This run uses the ASAP7 PDK with modified .lib files. The gates' delay, capacitance and power values were changed, so the results differ from those of the original ASAP7. The other PDK files (.lef, .gds, wire RC) are unchanged.

<file path="src/rtl/lab03_pkg.sv">
// Shared FSM state encoding and default stability length for the lab03 debouncer.
package lab03_pkg;

   typedef enum logic [1:0] {
      IDLE_LO = 2'b00,
      CHK_HI  = 2'b01,
      IDLE_HI = 2'b10,
      CHK_LO  = 2'b11
   } state_e;

   localparam int STABLE_CYCLES_DEFAULT = 4;

endpackage : lab03_pkg

</file>
<file path="src/rtl/lab03_sync2.sv">
// Two-flop synchronizer for one asynchronous level; two edges latency, clears to 0 on reset.
module lab03_sync2 (
   input  logic clk,
   input  logic rst_n,
   input  logic d,
   output logic q
);

   logic s1_q;
   logic s2_q;

   always_ff @(posedge clk) begin
      if (!rst_n) begin
         s1_q <= 1'b0;
         s2_q <= 1'b0;
      end else begin
         s1_q <= d;
         s2_q <= s1_q;
      end
   end

   assign q = s2_q;

endmodule : lab03_sync2

</file>
<file path="src/rtl/lab03_debounce.sv">
// Debounces a raw switch level: out changes STABLE_CYCLES+1 edges after s1 captures a new level
// held steady; rise/fall pulse for one cycle on the accepting edge.
module lab03_debounce
   import lab03_pkg::*;
#(
   parameter int STABLE_CYCLES = STABLE_CYCLES_DEFAULT
) (
   input  logic clk,
   input  logic rst_n,
   input  logic in1,
   output logic out,
   output logic nout,
   output logic rise,
   output logic fall
);

   localparam int CNT_W = $clog2(STABLE_CYCLES + 1);
   localparam logic [CNT_W-1:0] CNT_LAST = CNT_W'(STABLE_CYCLES - 1);
   localparam logic [CNT_W-1:0] CNT_ONE  = CNT_W'(1);

   logic             s2;
   state_e           state_q, state_d;
   logic [CNT_W-1:0] cnt_q, cnt_d;
   logic             out_q, out_d;
   logic             nout_q, nout_d;
   logic             rise_q, rise_d;
   logic             fall_q, fall_d;

   lab03_sync2 u_sync (
      .clk   (clk),
      .rst_n (rst_n),
      .d     (in1),
      .q     (s2)
   );

   always_ff @(posedge clk) begin
      if (!rst_n) begin
         state_q <= IDLE_LO;
         cnt_q   <= '0;
         out_q   <= 1'b0;
         nout_q  <= 1'b1;
         rise_q  <= 1'b0;
         fall_q  <= 1'b0;
      end else begin
         state_q <= state_d;
         cnt_q   <= cnt_d;
         out_q   <= out_d;
         nout_q  <= nout_d;
         rise_q  <= rise_d;
         fall_q  <= fall_d;
      end
   end

   always_comb begin
      state_d = state_q;
      cnt_d   = cnt_q;
      out_d   = out_q;
      rise_d  = 1'b0;
      fall_d  = 1'b0;
      unique case (state_q)
         IDLE_LO: begin
            out_d = 1'b0;
            cnt_d = '0;
            if (s2) begin
               // A one-sample window accepts immediately, no check state needed.
               if (STABLE_CYCLES == 1) begin
                  state_d = IDLE_HI;
                  out_d   = 1'b1;
                  rise_d  = 1'b1;
               end else begin
                  state_d = CHK_HI;
                  cnt_d   = CNT_ONE;
               end
            end
         end
         CHK_HI: begin
            if (!s2) begin
               state_d = IDLE_LO;
               cnt_d   = '0;
            end else if (cnt_q == CNT_LAST) begin
               state_d = IDLE_HI;
               cnt_d   = '0;
               out_d   = 1'b1;
               rise_d  = 1'b1;
            end else begin
               cnt_d = cnt_q + CNT_ONE;
            end
         end
         IDLE_HI: begin
            out_d = 1'b1;
            cnt_d = '0;
            if (!s2) begin
               if (STABLE_CYCLES == 1) begin
                  state_d = IDLE_LO;
                  out_d   = 1'b0;
                  fall_d  = 1'b1;
               end else begin
                  state_d = CHK_LO;
                  cnt_d   = CNT_ONE;
               end
            end
         end
         CHK_LO: begin
            if (s2) begin
               state_d = IDLE_HI;
               cnt_d   = '0;
            end else if (cnt_q == CNT_LAST) begin
               state_d = IDLE_LO;
               cnt_d   = '0;
               out_d   = 1'b0;
               fall_d  = 1'b1;
            end else begin
               cnt_d = cnt_q + CNT_ONE;
            end
         end
         default: begin
            state_d = IDLE_LO;
            cnt_d   = '0;
            out_d   = 1'b0;
         end
      endcase
      nout_d = ~out_d;
   end

   assign out  = out_q;
   assign nout = nout_q;
   assign rise = rise_q;
   assign fall = fall_q;

endmodule : lab03_debounce

</file>
<file path="config.mk">
export PLATFORM = asap7
export DESIGN_NAME = lab03_debounce
export DESIGN_NICKNAME = d
export VERILOG_FILES = /design/src/rtl/lab03_pkg.sv /design/src/rtl/lab03_sync2.sv /design/src/rtl/lab03_debounce.sv
export SDC_FILE = /design/constraint.sdc
export NUM_CORES = 1
export LEC_CHECK = 0
export BC_NLDM_LIB_FILES = /design/modified/asap7sc7p5t_AO_RVT_FF_nldm_211120.lib /design/modified/asap7sc7p5t_INVBUF_RVT_FF_nldm_220122.lib /design/modified/asap7sc7p5t_OA_RVT_FF_nldm_211120.lib /design/modified/asap7sc7p5t_SIMPLE_RVT_FF_nldm_211120.lib /design/modified/asap7sc7p5t_SEQ_RVT_FF_nldm_220123.lib
export BUFFER_PORTS_ARGS = -buffer_cell BUFx2_ASAP7_75t_R
export CAP_MARGIN = 30
export CORE_AREA = 1 1 5.1 5.3
export CORNER = BC
export CTS_BUF_LIST = BUFx4_ASAP7_75t_R BUFx8_ASAP7_75t_R
export DETAILED_ROUTE_END_ITERATION = 6
export DIE_AREA = 0 0 6.1 6.3
export GPL_ROUTABILITY_DRIVEN = 0
export HOLD_SLACK_MARGIN = 5.0
export PLACE_DENSITY = 0.59
export SYNTH_ARGS = -nofsm -noshare
export SYNTH_HDL_FRONTEND = slang
export SYNTH_SLANG_ARGS = --single-unit
</file>
<file path="constraint.sdc">
# times in ps, capacitances in fF
create_clock -name clk -period 245 [get_ports clk]
set_input_delay 0 -clock clk [delete_from_list [all_inputs] [get_ports clk]]
set_output_delay 0 -clock clk [all_outputs]
set_load 5 [all_outputs]
</file>
<file path="asap7_excerpts/config.mk">
# From asap7/config.mk (excerpt)
# The design's config.mk overrides what is set with ?=.
export DONT_USE_CELLS          = *x1p*_ASAP7* *xp*_ASAP7*
export DONT_USE_CELLS          += SDF* ICG*
export MIN_ROUTING_LAYER       ?= M2
export MIN_CLK_ROUTING_LAYER   ?= M4
export MAX_ROUTING_LAYER       ?= M7
</file>
<file path="asap7_excerpts/tech.lef">
# From asap7/lef/asap7_tech_1x_201209.lef (excerpt)
LAYER M2
  TYPE ROUTING ;
  DIRECTION HORIZONTAL ;
  WIDTH 0.018 ;
  PITCH 0.045 0.036 ;
END M2
LAYER M3
  TYPE ROUTING ;
  DIRECTION VERTICAL ;
  PITCH 0.036 ;
  WIDTH 0.018 ;
END M3
LAYER M4
  TYPE ROUTING ;
  DIRECTION HORIZONTAL ;
  PITCH 0.048 ;
  WIDTH 0.024 ;
END M4
LAYER M5
  TYPE ROUTING ;
  DIRECTION VERTICAL ;
  PITCH 0.048 ;
  WIDTH 0.024 ;
END M5
LAYER M6
  TYPE ROUTING ;
  DIRECTION HORIZONTAL ;
  PITCH 0.064 ;
  WIDTH 0.032 ;
END M6
LAYER M7
  TYPE ROUTING ;
  DIRECTION VERTICAL ;
  PITCH 0.064 ;
  WIDTH 0.032 ;
  TYPE ROUTING ;
  DIRECTION VERTICAL ;
END M7
# From asap7/lef/asap7sc7p5t_28_R_1x_220121a.lef (excerpt)
SITE asap7sc7p5t
  CLASS CORE ;
  SIZE 0.054 BY 0.270 ;
END asap7sc7p5t
</file>
<file path="asap7_excerpts/setRC.tcl">
# From asap7/setRC.tcl (excerpt)
# Resistance in kohm and capacitance in fF, per um of wire. Final timing uses extracted values instead.
set_layer_rc -layer M2 -resistance 4.62311E-02 -capacitance 1.84542E-01
set_layer_rc -layer M3 -resistance 3.63251E-02 -capacitance 1.53955E-01
set_layer_rc -layer M4 -resistance 2.03083E-02 -capacitance 1.89434E-01
set_layer_rc -layer M5 -resistance 1.93005E-02 -capacitance 1.71593E-01
set_layer_rc -layer M6 -resistance 1.18619E-02 -capacitance 1.76146E-01
set_layer_rc -layer M7 -resistance 1.25311E-02 -capacitance 1.47030E-01
set_wire_rc -signal -resistance 3.23151E-02 -capacitance 1.73323E-01
set_wire_rc -clock -resistance 5.13971E-02 -capacitance 1.44549E-01
</file>
<file path="asap7_excerpts/modified/cells.lib">
/* modified .lib (not the original values) */
/* An excerpt, not the whole library; the values are the modified ones that the flow read. It holds,
   for a selection of cell families, the type with the most instances after synthesis of run 1. It
   also covers part of the worst setup path after layout of run 1. Delay tables are given for some
   arcs of that path, cut to the rows and columns near its slews and loads. Of an arc's conditions,
   only those that set its delay on the path are kept. The other tables are samples, cut to their
   first index points. All files have the units and conditions of the first. Other cells, attributes
   and tables are omitted. */
/* /design/modified/asap7sc7p5t_AO_RVT_FF_nldm_211120.lib (modified) */
library (asap7sc7p5t_AO_RVT_FF_nldm_211120) {
  delay_model : table_lookup;
  capacitive_load_unit (1,ff);
  leakage_power_unit : "1pW";
  time_unit : "1ps";
  voltage_unit : "1V";
  nom_voltage : 0.77;
  lu_table_template (delay_template_7x7_x1) {
    variable_1 : input_net_transition;
    variable_2 : total_output_net_capacitance;
  }
  cell (AO21x1_ASAP7_75t_R) {
    area : 0.08748;
    leakage_power () {
      value : 52.4897;
    }
    pin (Y) {
      direction : output;
      function : "(A1 * A2) + (B)";
      timing () {
        related_pin : "A1";
        timing_sense : positive_unate;
        timing_type : combinational;
        cell_rise (delay_template_7x7_x1) {
          index_1 ("5, 10");
          index_2 ("0.72, 1.44, 2.88");
          values ( \
            "20.181, 23.904, 30.5724", \
            "21.618, 25.347, 32.0066" \
          );
        }
      }
    }
    pin (A1) {
      direction : input;
      capacitance : 0.663409;
    }
    pin (A2) {
      direction : input;
      capacitance : 0.678565;
    }
    pin (B) {
      direction : input;
      capacitance : 0.678875;
    }
  }
}
/* /design/modified/asap7sc7p5t_INVBUF_RVT_FF_nldm_220122.lib (modified) */
library (asap7sc7p5t_INVBUF_RVT_FF_nldm_211120) {
  lu_table_template (delay_template_7x7_x1) {
    variable_1 : input_net_transition;
    variable_2 : total_output_net_capacitance;
  }
  power_lut_template (power_template_7x7_x1) {
    variable_1 : input_transition_time;
    variable_2 : total_output_net_capacitance;
  }
  cell (BUFx2_ASAP7_75t_R) {
    area : 0.0729;
    leakage_power () {
      value : 38.2706;
    }
    pin (Y) {
      direction : output;
      function : "A";
      timing () {
        related_pin : "A";
        timing_sense : positive_unate;
        timing_type : combinational;
        cell_rise (delay_template_7x7_x1) {
          index_1 ("5, 10, 20");
          index_2 ("1.44, 2.88");
          values ( \
            "20.5328, 24.2333", \
            "23, 26.691", \
            "27.3723, 31.0403" \
          );
        }
      }
    }
    pin (A) {
      direction : input;
      capacitance : 0.623205;
    }
  }
  cell (INVx1_ASAP7_75t_R) {
    area : 0.04374;
    leakage_power () {
      value : 25.1145;
    }
    pin (Y) {
      direction : output;
      function : "!A";
      timing () {
        related_pin : "A";
        timing_sense : negative_unate;
        timing_type : combinational;
        cell_rise (delay_template_7x7_x1) {
          index_1 ("5, 10");
          index_2 ("0.72, 1.44");
          values ( \
            "6.84692, 9.45037", \
            "8.79538, 11.6673" \
          );
        }
      }
      internal_power () {
        related_pin : "A";
        rise_power (power_template_7x7_x1) {
          index_1 ("5, 10");
          index_2 ("0.72, 1.44, 2.88");
          values ( \
            "0.207632, 0.213841, 0.218937", \
            "0.199914, 0.203651, 0.207433" \
          );
        }
      }
    }
    pin (A) {
      direction : input;
      capacitance : 0.55381;
    }
  }
}
/* /design/modified/asap7sc7p5t_OA_RVT_FF_nldm_211120.lib (modified) */
library (asap7sc7p5t_OA_RVT_FF_nldm_211120) {
  lu_table_template (delay_template_7x7_x1) {
    variable_1 : input_net_transition;
    variable_2 : total_output_net_capacitance;
  }
  cell (OA211x2_ASAP7_75t_R) {
    area : 0.11664;
    leakage_power () {
      value : 80.2051;
    }
    pin (Y) {
      direction : output;
      function : "(A1 * B * C) + (A2 * B * C)";
      timing () {
        related_pin : "A1";
        timing_sense : positive_unate;
        timing_type : combinational;
        cell_rise (delay_template_7x7_x1) {
          index_1 ("5, 10");
          index_2 ("1.44, 2.88, 5.76");
          values ( \
            "26.7154, 30.696, 37.2705", \
            "28.6746, 32.5231, 39.1292" \
          );
        }
      }
    }
    pin (A1) {
      direction : input;
      capacitance : 0.459991;
    }
    pin (A2) {
      direction : input;
      capacitance : 0.484856;
    }
    pin (B) {
      direction : input;
      capacitance : 0.371464;
    }
    pin (C) {
      direction : input;
      capacitance : 0.380172;
    }
  }
}
/* /design/modified/asap7sc7p5t_SIMPLE_RVT_FF_nldm_211120.lib (modified) */
library (asap7sc7p5t_SIMPLE_RVT_FF_nldm_250407) {
  lu_table_template (delay_template_7x7) {
    variable_1 : input_net_transition;
    variable_2 : total_output_net_capacitance;
  }
  power_lut_template (power_template_7x7) {
    variable_1 : input_transition_time;
    variable_2 : total_output_net_capacitance;
  }
  cell (AND2x4_ASAP7_75t_R) {
    area : 0.1458;
    pin (Y) {
      direction : output;
      function : "(A * B)";
      timing () {
        related_pin : "B";
        timing_sense : positive_unate;
        timing_type : combinational;
        cell_rise (delay_template_7x7) {
          index_1 ("20, 40, 80");
          index_2 ("2.88, 5.76");
          values ( \
            "33.4563, 38.0939", \
            "39.6559, 44.3582", \
            "47.7333, 52.4808" \
          );
        }
      }
    }
    pin (A) {
      direction : input;
      capacitance : 1.1847;
    }
    pin (B) {
      direction : input;
      capacitance : 1.14166;
    }
  }
  cell (AND4x2_ASAP7_75t_R) {
    area : 0.11664;
    cell_leakage_power : 37.9625;
    leakage_power () {
      value : 37.9625;
    }
    pin (Y) {
      direction : output;
      function : "(A * B * C * D)";
      timing () {
        related_pin : "D";
        timing_sense : positive_unate;
        timing_type : combinational;
        cell_rise (delay_template_7x7) {
          index_1 ("10, 20");
          index_2 ("1.44, 2.88");
          values ( \
            "49.7935, 55.8484", \
            "51.7314, 57.7792" \
          );
        }
      }
    }
    pin (A) {
      direction : input;
      capacitance : 0.68969;
    }
    pin (B) {
      direction : input;
      capacitance : 0.644324;
    }
    pin (C) {
      direction : input;
      capacitance : 0.641935;
    }
    pin (D) {
      direction : input;
      capacitance : 0.660553;
    }
  }
  cell (NAND2x1_ASAP7_75t_R) {
    area : 0.08748;
    cell_leakage_power : 64.2601;
    leakage_power () {
      value : 64.2601;
    }
    pin (Y) {
      direction : output;
      function : "(!A) + (!B)";
      timing () {
        related_pin : "A";
        timing_sense : negative_unate;
        timing_type : combinational;
        cell_rise (delay_template_7x7) {
          index_1 ("5, 10, 20");
          index_2 ("0.72, 1.44, 2.88");
          values ( \
            "10.3916, 13.0746, 18.2901", \
            "12.5879, 15.287, 20.5379", \
            "16.4744, 19.6858, 25.1438" \
          );
        }
      }
    }
    pin (A) {
      direction : input;
      capacitance : 1.01424;
    }
    pin (B) {
      direction : input;
      capacitance : 1.01572;
    }
  }
  cell (NOR3x2_ASAP7_75t_R) {
    area : 0.2916;
    cell_leakage_power : 73.6997;
    leakage_power () {
      value : 73.6997;
    }
    pin (Y) {
      direction : output;
      function : "(!A * !B * !C)";
      timing () {
        related_pin : "A";
        timing_sense : negative_unate;
        timing_type : combinational;
        cell_rise (delay_template_7x7) {
          index_1 ("5, 10, 20");
          index_2 ("1.44, 2.88, 5.76");
          values ( \
            "7.84959, 10.2231, 14.7554", \
            "9.41954, 11.8039, 16.357", \
            "11.4001, 14.5297, 19.7031" \
          );
        }
      }
      internal_power () {
        related_pin : "C";
        rise_power (power_template_7x7) {
          index_1 ("5, 10");
          index_2 ("1.44, 2.88");
          values ( \
            "2.30288, 2.30844", \
            "2.28489, 2.29429" \
          );
        }
      }
    }
    pin (A) {
      direction : input;
      capacitance : 3.1035;
    }
    pin (B) {
      direction : input;
      capacitance : 3.03392;
    }
    pin (C) {
      direction : input;
      capacitance : 2.81611;
    }
  }
  cell (OR3x1_ASAP7_75t_R) {
    area : 0.08748;
    cell_leakage_power : 31.3069;
    leakage_power () {
      value : 31.3069;
    }
    pin (Y) {
      direction : output;
      function : "(A) + (B) + (C)";
      timing () {
        related_pin : "A";
        timing_sense : positive_unate;
        timing_type : combinational;
        cell_rise (delay_template_7x7) {
          index_1 ("5, 10");
          index_2 ("0.72, 1.44");
          values ( \
            "13.5803, 16.4099", \
            "15.4934, 18.3265" \
          );
        }
      }
    }
    pin (A) {
      direction : input;
      capacitance : 0.477197;
    }
    pin (B) {
      direction : input;
      capacitance : 0.447627;
    }
    pin (C) {
      direction : input;
      capacitance : 0.471776;
    }
  }
  cell (XOR2x1_ASAP7_75t_R) {
    area : 0.17496;
    cell_leakage_power : 136.56;
    leakage_power () {
      value : 136.56;
    }
    pin (Y) {
      direction : output;
      function : "(A * !B) + (!A * B)";
      timing () {
        related_pin : "B";
        timing_sense : positive_unate;
        timing_type : combinational;
        when : "!A";
        cell_rise (delay_template_7x7) {
          index_1 ("20, 40, 80");
          index_2 ("0.72, 1.44, 2.88");
          values ( \
            "29.898, 33.4809, 40.2433", \
            "35.1184, 38.6733, 45.3892", \
            "41.4444, 45.079, 51.896" \
          );
        }
      }
    }
    pin (A) {
      direction : input;
      capacitance : 1.70045;
    }
    pin (B) {
      direction : input;
      capacitance : 1.69692;
    }
  }
}
/* /design/modified/asap7sc7p5t_SEQ_RVT_FF_nldm_220123.lib (modified) */
library (asap7sc7p5t_SEQ_RVT_FF_nldm_220123) {
  lu_table_template (delay_template_7x7) {
    variable_1 : input_net_transition;
    variable_2 : total_output_net_capacitance;
  }
  power_lut_template (passive_power_template_7x1) {
    variable_1 : input_transition_time;
  }
  cell (DFFHQNx1_ASAP7_75t_R) {
    area : 0.2916;
    leakage_power () {
      value : 73.842;
    }
    pin (QN) {
      direction : output;
      function : "IQN";
      timing () {
        related_pin : "CLK";
        timing_sense : non_unate;
        timing_type : rising_edge;
        cell_rise (delay_template_7x7) {
          index_1 ("10, 20");
          index_2 ("2.88, 5.76");
          values ( \
            "63.464, 76.6214", \
            "67.2058, 80.3359" \
          );
        }
      }
    }
    pin (CLK) {
      direction : input;
      capacitance : 0.480249;
      internal_power () {
        when : "(!D * !QN)";
        fall_power (passive_power_template_7x1) {
          index_1 ("5, 10, 20");
          values ( \
            "1.08761, 1.07883, 1.07101" \
          );
        }
      }
    }
    pin (D) {
      direction : input;
      capacitance : 0.571642;
    }
    ff (IQN,IQNN) {
      clocked_on : "CLK";
      next_state : "!D";
    }
  }
}
</file>
Results with the modified .lib:
Use of the excerpt's cells after synthesis of run 1:

Instances and area
* DFFHQNx1: count 11, area 3.208 um2
* INVx1: count 8, area 0.350 um2
* AND4x2: count 2, area 0.233 um2
* AO21x1: count 2, area 0.175 um2
* NAND2x1: count 2, area 0.175 um2
* OR3x1: count 2, area 0.175 um2
* NOR3x2: count 1, area 0.292 um2
* XOR2x1: count 1, area 0.175 um2
* AND2x4: count 1, area 0.146 um2
* OA211x2: count 1, area 0.117 um2
* BUFx2: count 1, area 0.073 um2
* other types (10): count 11, area 1.225 um2
* total: count 43, area 6.342 um2

Worst setup path after layout of run 1, arc by arc:

Loads are pin plus wire capacitance. Wire resistance can move a delay away from a plain table lookup.

* kind: register to register
* launch clock arrival: 58.6 ps

Arc by arc
* DFFHQNx1: timing arc CLK to QN, transitions rise to rise, input wire delay 0.0 ps, slew at the input 17.4 ps, fanout 6, output load 5.52 fF, arc delay 78.1 ps, arrival at the output 136.6 ps
* XOR2x1: timing arc B to Y, transitions rise to rise, input wire delay 0.3 ps, slew at the input 60.0 ps, fanout 1, output load 1.23 fF, arc delay 40.8 ps, arrival at the output 177.7 ps
* AND2x4: timing arc B to Y, transitions rise to rise, input wire delay 0.1 ps, slew at the input 34.6 ps, fanout 4, output load 2.75 fF, arc delay 37.7 ps, arrival at the output 215.6 ps
* AND4x2: timing arc D to Y, transitions rise to rise, input wire delay 0.1 ps, slew at the input 16.0 ps, fanout 1, output load 0.64 fF, arc delay 47.6 ps, arrival at the output 263.3 ps

* data arrival time: 263.3 ps
* data required time: 288.5 ps
* path slack: 25.1 ps

Results with the modified .lib:
==> impl_metrics.json, run 1 <==
{
  "start_util_pct": 38.7,
  "yosys.area.top_type_share_pct": 50.6,
  "synth_cell_types": 21,
  "endpoint": "cnt_q[2]$_SDFF_PN0_",
  "critPathLaunch": "u_sync.q$_SDFF_PN0_",
  "relSlewSlack_pct": 81.3,
  "worst_slew_pin_slew_ps": 60.0,
  "avgSynthCellArea_sq_um": 0.147,
  "leakagePower_nw": 2.68,
  "numCtsBuffers": 3,
  "ant_nets": 0,
  "synthTopCellsByCount": "DFFHQNx1 (11), INVx1 (8)",
  "first_iter_violations": 12,
  "cp_max_fo": 6,
  "tns_ps": 0,
  "startpoint_type": "flop",
  "synth_area_leaders": "DFFHQNx1 (51%), INVx1 (5.5%), NOR3x2 (4.6%), AND4x2 (3.7%), AND2x2 (2.8%)",
  "clock_latency_ps": 59,
  "setup_ws_ps": 25.1,
  "setup_viol": 0,
  "synthArstFlopShare_pct": 0,
  "synth_nets": 46,
  "placed_area_sq_um": 7.67,
  "wl_per_cell_um": 0.978,
  "fp.dieW_um": 6.10,
  "drc_errors": 0,
  "worstPathArrival_ps": 263,
  "max_cap_viol_count": 0,
  "hold_ws_ps": 26.0,
  "worst_ep_required_time_ps": 288,
  "synth-main-ff-cell": "DFFHQNx1",
  "rows": 15,
  "synth_area_leader_cell": "DFFHQNx1",
  "grt_max_degree": 7,
  "die_area_sq_um": 38.4,
  "max_freq_mhz": 4550,
  "period_minus_slack_ps": 220,
  "synth_seq_cells": 11,
  "dieHeight_um": 6.30,
  "final_cell_area_sq_um": 8.46,
  "yosysWarnings": 1,
  "powerDensity_nw_per_um2": 18400,
  "reg2regPathDepth": 3,
  "path_clk_slew_ps": 17,
  "cts-root-buf": "BUFx4",
  "drive_gt1_share_pct": 47.5,
  "timing_hold_violations_final": 0,
  "core_area_sq_um": 16.4,
  "skew_ps": 1.45,
  "clock-sinks": 11,
  "cts_tree": "done",
  "grt_first_pass_wirelength_um": 155,
  "criticalPathCategory": "flop to flop",
  "r2r_setup_slack_ps": 25,
  "cts_buffer_depth": 2,
  "yosysMostFrequentCell": "DFFHQNx1",
  "outcome": "finished, final reports clean",
  "rsz0062_at_grt": "false",
  "grt_use_total_pct": 3.48,
  "synth_seq_area_share_pct": 50.6,
  "htreeDepth": 1,
  "grt_pass1_vias": 398,
  "post_cts_resized": 0,
  "drt-pass1-iter-count": 2,
  "wirelength_um": 87,
  "setup.worst_path.end_class": "flop",
  "hold_class": "input port to flop",
  "portBuffers": 6,
  "irDropWorstVdd_mv": 2.92,
  "nets": 63,
  "syn-cell-area_sq_um": 6.34,
  "slew_viol_final": 0,
  "period_share_pct": 89.7,
  "dpl.hpwl_um": 61.3,
  "ioPinCount": 7,
  "r2r-end": "cnt_q[2]$_SDFF_PN0_",
  "worstReg2RegStart": "u_sync.q$_SDFF_PN0_",
  "areaGrowthSynthToFinish_pct": 33.3,
  "gr-total-overflow": 0,
  "via_per_inst": 4.39,
  "dr_total_vias": 391,
  "antenna_cells": 0,
  "synth_cells": 43,
  "preCtsSetupSlack_ps": 29.0
}
==> layer usage <==
| metal | up-vias | GRT usage (%) | wire [um] |
|---|---|---|---|
| M5 | 0 | 2.39 | 3 |
| M1 | 166 | - | - |
| M7 | - | 0 | 0 |
| M4 | 9 | 2.52 | 7 |
| M3 | 21 | 6.10 | 43 |
| M2 | 195 | 6.38 | 32 |
| M6 | 0 | 0 | 0 |
==> stage by stage <==
stage	total power [mW]	std cells	utilization [%]
floorplan	0.109	43	-
global placement	0.111	79	46.8
detailed placement	0.111	79	46.8
CTS	0.156	89	51.6
global route	0.160	89	51.6
finish	0.156	89	51.6
==> cell type report <==
cell class,count,area (sq um)
clock buffer,3,0.306
clock inverter,1,0.0437
fill,96,7.95
inverter,9,0.408
multi-input combinational,22,2.65
sequential,11,3.21
tap,30,0.875
timing repair buffer,13,0.962
==> state kept, by name, summed over array words and instances, names as in the netlist <==
register	flops
nout	1
fall	1
out	1
u_sync.q	1
u_sync.s1_q	1
rise	1
state_q	2
cnt_q	3
==> critical path, stage by stage (launching register included) <==
cell      delay [ps]
DFFHQNx1          78
XOR2x1            41
AND2x4            38
AND4x2            48
==> worst min-delay path by stage <==
| stage | from | to | slack, ps | cells after the start |
|---|---|---|---|---|
| 2_1_floorplan | rst_n | rise$_SDFF_PN0_ | 5 | 1 |
| 3_3_place_gp | in1 | u_sync.s1_q$_SDFF_PN0_ | 29 | 2 |
| 5_1_grt | rst_n | state_q[1]$_SDFFE_PN0P_ | 26 | 4 |
| 4_1_cts | rst_n | state_q[1]$_SDFFE_PN0P_ | 24 | 4 |
| 6_report | rst_n | state_q[1]$_SDFFE_PN0P_ | 26 | 4 |
| 3_5_place_dp | in1 | u_sync.s1_q$_SDFF_PN0_ | 29 | 2 |
==> cells in the final DEF, fill, tap and decap left out <==
cell type / n
AND2x2: 2
AND2x4: 1
AND3x2: 1
AND4x1: 1
AND4x2: 2
AO21x1: 2
AO221x1: 1
AOI21x1: 1
BUFx2: 12
BUFx3: 1
BUFx4: 3
DFFHQNx1: 11
INVx1: 9
INVx2: 1
NAND2x1: 2
NOR2x1: 1
NOR3x2: 1
OA211x2: 1
OA21x2: 1
OR2x6: 1
OR3x1: 2
XOR2x1: 1
XOR2x2: 1
==> where the power goes <==
group | internal [mW] | switching (mW)
logic | 0.00365 | 0.00251
registers | 0.102 | 0.00113
clock network | 0.0253 | 0.0215
==> what timing repair did <==
item / in CTS / in global routing
hold buffers: 6 / 0
hold endpoints to repair: 8 / 0
setup buffers: 0 / 0
==> logic make-up (layout without fill, tap and decap cells) <==
group,Yosys count,after routing,synth area share (%)
DFF,11,11,50.6
and+or+nand+nor,14,14,26.2
AOI/OAI and AO/OA,6,6,10.3
xor gates and xnor gates,2,2,5.29
buffers and inverters,10,26,7.59
Note: power is estimated with default switching activity, not from simulation.
==> inputs of run 2 (changes only) <==
- CELL_PAD_IN_SITES_DETAIL_PLACEMENT: unset -> 0
- CELL_PAD_IN_SITES_GLOBAL_PLACEMENT: unset -> 2
- CORE_AREA: 1 1 5.1 5.3 -> unset
- CORE_UTILIZATION: unset -> 38
- DIE_AREA: 0 0 6.1 6.3 -> unset
- PLACE_DENSITY: 0.59 -> 0.8
Results with the modified .lib:
==> run 2 against run 1 <==
- critical path depth did not move
- sequential power barely moved
- global-route usage up 0.23 points
- setup slack better by 17 ps
- clock skew grew 0.31 ps
- hold slack worse by 0.37 ps
- utilization up 3.9 points
- register-to-register slack improved by 17 ps
- wire length rose by 1.1%
- non-clock buffer count grew 1
- combinational power grew 8.9%
- largest cell class unchanged
- largest power group unchanged
==> impl_metrics.json, run 2 (same netlist as run 1, synthesis figures left out) <==
{
  "total_power_uw": 156,
  "numCtsBuffers": 3,
  "relSlewSlack_pct": 82.8,
  "hold_class": "input port to flop",
  "timing_hold_violations_final": 0,
  "grt_pass1_vias": 395,
  "max_freq_mhz": 4940,
  "grt_first_pass_wirelength_um": 158,
  "switching_share_pct": 16.4,
  "outcome": "finished, final reports clean",
  "final_common_cell": "BUFx2",
  "slew_viol_final": 0,
  "dieHeight_um": 6.09,
  "critPathLaunch": "state_q[1]$_SDFFE_PN0P_",
  "final_cell_mix": "BUFx2 (12), DFFHQNx1 (11), INVx1 (9)",
  "grt_use_total_pct": 3.71,
  "placed_area_sq_um": 7.70,
  "ant_nets": 0,
  "drc_errors": 0,
  "htreeDepth": 1,
  "powerDensity_nw_per_um2": 18400,
  "nets": 64,
  "clock-sinks": 11,
  "p_int_uw": 131,
  "first_iter_violations": 3,
  "wirelength_um": 88,
  "portBuffers": 6,
  "irDropWorstVdd_mv": 4.50,
  "fin_cells": 88,
  "setup_viol": 0,
  "final_cell_area_sq_um": 8.49,
  "reg2regPathDepth": 3,
  "max_cap_viol_count": 0,
  "drt-pass1-iter-count": 2,
  "dr_total_vias": 405,
  "tns_ps": 0,
  "postCtsSetupRepairBufs": 0,
  "pwr-share-comb_pct": 4.3,
  "period_share_pct": 82.7,
  "cp_max_fo": 4,
  "clock_latency_ps": 59,
  "largest_reg_flops": 3,
  "regMostFlops": "cnt_q",
  "start_util_pct": 41.4,
  "via_per_inst": 4.60,
  "reg_top3": "cnt_q (3), state_q (2)",
  "criticalPathCategory": "flop to flop",
  "cts_buffer_depth": 2,
  "die_area_sq_um": 37.0,
  "gr-total-overflow": 0,
  "areaGrowthSynthToFinish_pct": 33.8,
  "grt_max_degree": 7,
  "drive_gt1_share_pct": 48.3,
  "skew_ps": 1.76,
  "setup.worst_path.end_class": "flop",
  "cts_tree": "done",
  "rows": 14,
  "dp_cells": 78,
  "fp.dieW_um": 6.09,
  "worstHoldStart": "rst_n",
  "period_minus_slack_ps": 203,
  "pwr-share-seq_pct": 65.5,
  "power_switching_uw": 25.7,
  "rsz0062_at_grt": "false",
  "min_path_cells": 4,
  "worst_slew_pin_slew_ps": 55.0,
  "wl_per_cell_um": 1.00,
  "startpoint_type": "flop",
  "leakagePower_nw": 2.73,
  "cts-root-buf": "BUFx4",
  "ioPinCount": 7,
  "path_clk_slew_ps": 17,
  "dpl.hpwl_um": 65.5,
  "p_clk_share_pct": 30.2,
  "worstPathArrival_ps": 246,
  "worst_ep_required_time_ps": 289,
  "core_area_sq_um": 15.3,
  "antenna_cells": 0,
  "worstReg2RegStart": "state_q[1]$_SDFFE_PN0P_"
}
run 2: critical path: stages, from the launching register on:
cell and delay, ps:
DFFHQNx1 65, XOR2x1 37, AND2x4 37, AND4x2 48
run 2: power groups by stage:
stage	Combinational (mW)	Clock, mW	Sequential [mW]
finish	0.00671	0.0473	0.102
detailed placement	0.00488	0	0.106
CTS	0.00669	0.0474	0.102
global route	0.00701	0.0494	0.102
global placement	0.00482	0	0.106
floorplan	0.00305	0	0.106
run 2: metrics by stage:
step                      setup slack (ps)  hold slack [ps]  utilization (%)
after detailed placement              39.6             28.9             50.3
after CTS                             41.3             24.9             55.4
after floorplan                       33.7             5.18                -
after global placement                42.6             28.8             50.3
final                                 42.5             25.6             55.4
after global routing                  38.4             26.3             55.4
run 2: path summary, 6_finish.rpt:
path | endpoint | slack [ps]
setup / recovery | cnt_q[2]$_SDFF_PN0_ | 42
hold reg to reg | u_sync.q$_SDFF_PN0_ | 48
setup reg to reg | cnt_q[2]$_SDFF_PN0_ | 42
hold / removal | state_q[1]$_SDFFE_PN0P_ | 26
run 2: timing repair:
| action | CTS | global route |
|---|---|---|
| endpoints found under the setup margin | 0 | 0 |
| hold buffers | 6 | 0 |
| resized for setup | 0 | 0 |
| endpoints found under the hold margin | 8 | 0 |
run 2: layer usage:
layer / wire length (um) / global-route usage, % / vias up
M4: 9 / 2.83 / 9
M1: - / - / 168
M2: 33 / 6.23 / 210
M5: 3 / 2.55 / 0
M7: 0 / 0 / -
M6: 0 / 0 / 0
M3: 42 / 6.89 / 18
run 2: final cells by class:
class                           count  area, sq um
Timing Repair Buffer               14         1.05
Inverter                            9        0.408
Sequential cell                    11         3.21
Clock inverter                      1       0.0437
Tap cell                           28        0.816
Fill cell                          75         6.82
Clock buffer                        3        0.306
Multi-Input combinational cell     22         2.65
==> inputs of run 3 (changes only) <==
- ABC_AREA: unset -> 1
- CORE_UTILIZATION: 38 -> 34
- PLACE_DENSITY: 0.8 -> 0.76
- clock period: 245 -> 185 ps (I/O delays scaled with it)
Results with the modified .lib:
==> run 3 against run 2 <==
- setup slack worse by 37 ps
- maximum frequency up 13%
- combinational power up 51%
- cell area up 22%
- total power up 34%
- cell count up 26%
- clock-buffer cell count unchanged
- sequential power up 33%
- sequential share of layout area down 6.5 points
==> impl_metrics.json, run 3 <==
{
  "synth_nets": 57,
  "regMostFlops": "cnt_q",
  "drc_errors": 0,
  "synth-main-ff-cell": "DFFHQNx1",
  "worstPathArrival_ps": 227,
  "drive_gt1_share_pct": 55.7,
  "synth_cells": 54,
  "setup_viol": 0,
  "synth_area_leader_cell": "DFFHQNx1",
  "grt_max_degree": 7,
  "die_area_sq_um": 44.2,
  "start_util_pct": 37.1,
  "m4WireLength_um": 6,
  "yosys.area.top_type_share_pct": 43.7,
  "wl_m2_um": 40,
  "first_iter_violations": 3,
  "drt-pass1-iter-count": 2,
  "hold_class": "input port to flop",
  "final_cell_mix": "BUFx2 (11), BUFx3 (10), NOR2x1 (9), DFFHQNx1 (9), INVx1 (6)",
  "relSlewSlack_pct": 84.5,
  "utilization_pct": 52.2,
  "synth_seq_cells": 11,
  "skew_ps": 1.85,
  "fp.dieW_um": 6.65,
  "powerDensity_nw_per_um2": 20200,
  "portBuffers": 6,
  "nFillCells": 110,
  "period_share_pct": 96.9,
  "criticalPathCategory": "flop to flop",
  "routed-wl-m3_um": 48,
  "via_per_inst": 4.05,
  "path_clk_slew_ps": 18,
  "rows": 16,
  "multiInputGateArea_sq_um": 3.48,
  "clock-sinks": 11,
  "final_common_cell": "BUFx2",
  "dieHeight_um": 6.65,
  "reg_top3": "cnt_q (3), state_q (2)",
  "wirelength_um": 99,
  "core_area_sq_um": 19.8,
  "hold_ws_ps": 10.0,
  "clock_latency_ps": 59,
  "rsz0062_at_grt": "true",
  "nets": 83,
  "pwr-share-seq_pct": 65.3,
  "htreeDepth": 1,
  "syn-cell-area_sq_um": 7.35,
  "synthArstFlopShare_pct": 0,
  "outcome": "finished, final reports clean",
  "yosysMostFrequentCell": "DFFHQNx1",
  "seq_area_sq_um": 3.24,
  "max_freq_mhz": 5580,
  "areaGrowthSynthToFinish_pct": 40.9,
  "slew_viol_final": 0,
  "power_switching_uw": 35.2,
  "numCtsBuffers": 3,
  "synthTopCellsByCount": "DFFHQNx1 (11), NOR2x1 (9), INVx1 (6), INVx2 (4), NAND2x1 (4)",
  "setup.worst_path.end_class": "flop",
  "pwr-share-comb_pct": 4.8,
  "synth_cell_types": 15,
  "ant_nets": 0,
  "avgSynthCellArea_sq_um": 0.136,
  "cts_buffer_depth": 2,
  "grt_first_pass_wirelength_um": 182,
  "ioPinCount": 7,
  "synth_area_leaders": "DFFHQNx1 (44%), NOR2x1 (11%), NAND2x2 (6.0%), AOI21x1 (4.8%), NAND2x1 (4.8%)",
  "wl_per_cell_um": 0.892,
  "cts-root-buf": "BUFx4",
  "grt_use_total_pct": 3.46,
  "dpl.hpwl_um": 81.9,
  "worst_ep_required_time_ps": 233,
  "antenna_cells": 0,
  "dr_total_vias": 449,
  "period_minus_slack_ps": 179,
  "startpoint_type": "flop",
  "yosysWarnings": 1,
  "switching_share_pct": 16.9,
  "cp_max_fo": 3,
  "irDropWorstVdd_mv": 4.62,
  "synth_seq_area_share_pct": 43.7,
  "p_clk_share_pct": 29.9,
  "grt_pass1_vias": 484,
  "cts_tree": "done",
  "gr-total-overflow": 0,
  "p_int_uw": 174,
  "leakagePower_nw": 4.04,
  "max_cap_viol_count": 0,
  "worst_slew_pin_slew_ps": 49.7,
  "timing_hold_violations_final": 0,
  "largest_reg_flops": 3
}
==> run 3: cell count changes after synthesis, moves of 2 or more <==
cell | before | now
NAND2x2 | 0 | 3
AO21x1 | 2 | 0
OAI21x1 | 0 | 3
INVx1 | 8 | 6
AOI21x1 | 1 | 3
NAND2x1 | 2 | 4
INVx2 | 1 | 4
NOR2x1 | 1 | 9
OR3x1 | 2 | 0
NOR2x2 | 0 | 2
AND4x2 | 2 | 0
==> run 3: logic make-up after synthesis <==
group / after synthesis / share of synthesized area, %
buf+inv: 12 / 8.93
flops: 11 / 43.7
compound gates: 8 / 12.3
simple gates: 23 / 35.1
==> run 3: critical path, stage by stage (launching register included) <==
cell,delay [ps]
DFFHQNx1,72
INVx4,17
NAND2x2,19
OAI21x1,20
INVx2,11
OAI21x1,16
NAND2x2,13
==> run 3: cell type report <==
| class | instances | share of cell area (%) |
|---|---|---|
| clock buffers | 3 | 2.96 |
| clock inverters | 1 | 0.423 |
| inverters | 12 | 6.48 |
| multi-input cells | 31 | 33.7 |
| flip-flops and latches | 11 | 31.3 |
| well taps | 32 | 9.01 |
| repair buffers | 21 | 16.2 |
==> run 3: power groups by stage <==
| stage | Sequential, mW | Combinational [mW] | Clock (mW) |
|---|---|---|---|
| 3_5_place_dp | 0.141 | 0.00809 | 0 |
| 2_1_floorplan | 0.141 | 0.00420 | 0 |
| 6_report | 0.136 | 0.0101 | 0.0625 |
| 5_1_grt | 0.136 | 0.0105 | 0.0668 |
| 4_1_cts | 0.136 | 0.0101 | 0.0638 |
| 3_3_place_gp | 0.141 | 0.00811 | 0 |
==> run 3: worst paths after layout <==
check                     startpoint                   to  slack [ps]  depth (start not counted)
max          state_q[1]$_SDFFE_PN0P_      nout$_SDFF_PN1_           6                          6
max reg2reg  state_q[1]$_SDFFE_PN0P_      nout$_SDFF_PN1_           6                          6
min                            rst_n      nout$_SDFF_PN1_          10                          5
min reg2reg   u_sync.s1_q$_SDFF_PN0_  u_sync.q$_SDFF_PN0_          51                          1
==> run 3: metrics by stage <==
| stage | TNS (ps) | setup WS [ps] | power [mW] | cell area (sq um) | cells |
|---|---|---|---|---|---|
| finish | 0 | 5.76 | 0.209 | 10.4 | 111 |
| global route | -1.41 | -1.01 | 0.213 | 10.4 | 111 |
| CTS | 0 | 3.48 | 0.210 | 10.2 | 110 |
| detailed placement | 0 | 1.52 | 0.149 | 9.52 | 101 |
| global placement | 0 | 1.32 | 0.149 | 9.52 | 101 |
| floorplan | 0 | 4.65 | 0.146 | 7.36 | 54 |
==> run 3: metal layers <==
metal | GRT usage [%] | part of all wire [%]
M2 | 6.58 | 40
M3 | 6.61 | 48
M4 | 2.04 | 6.1
M5 | 1.89 | 3.0
M6 | 0 | 0
M7 | 0 | 0
==> run 3: what timing repair did <==
| item | 4_1_cts | 5_1_grt |
|---|---|---|
| hold buffers | 5 | 0 |
| hold endpoints to repair | 5 | 0 |
| gates resized for setup | 0 | 2 |
| endpoints found under the setup margin | 0 | 2 |
| setup buffers | 0 | 1 |
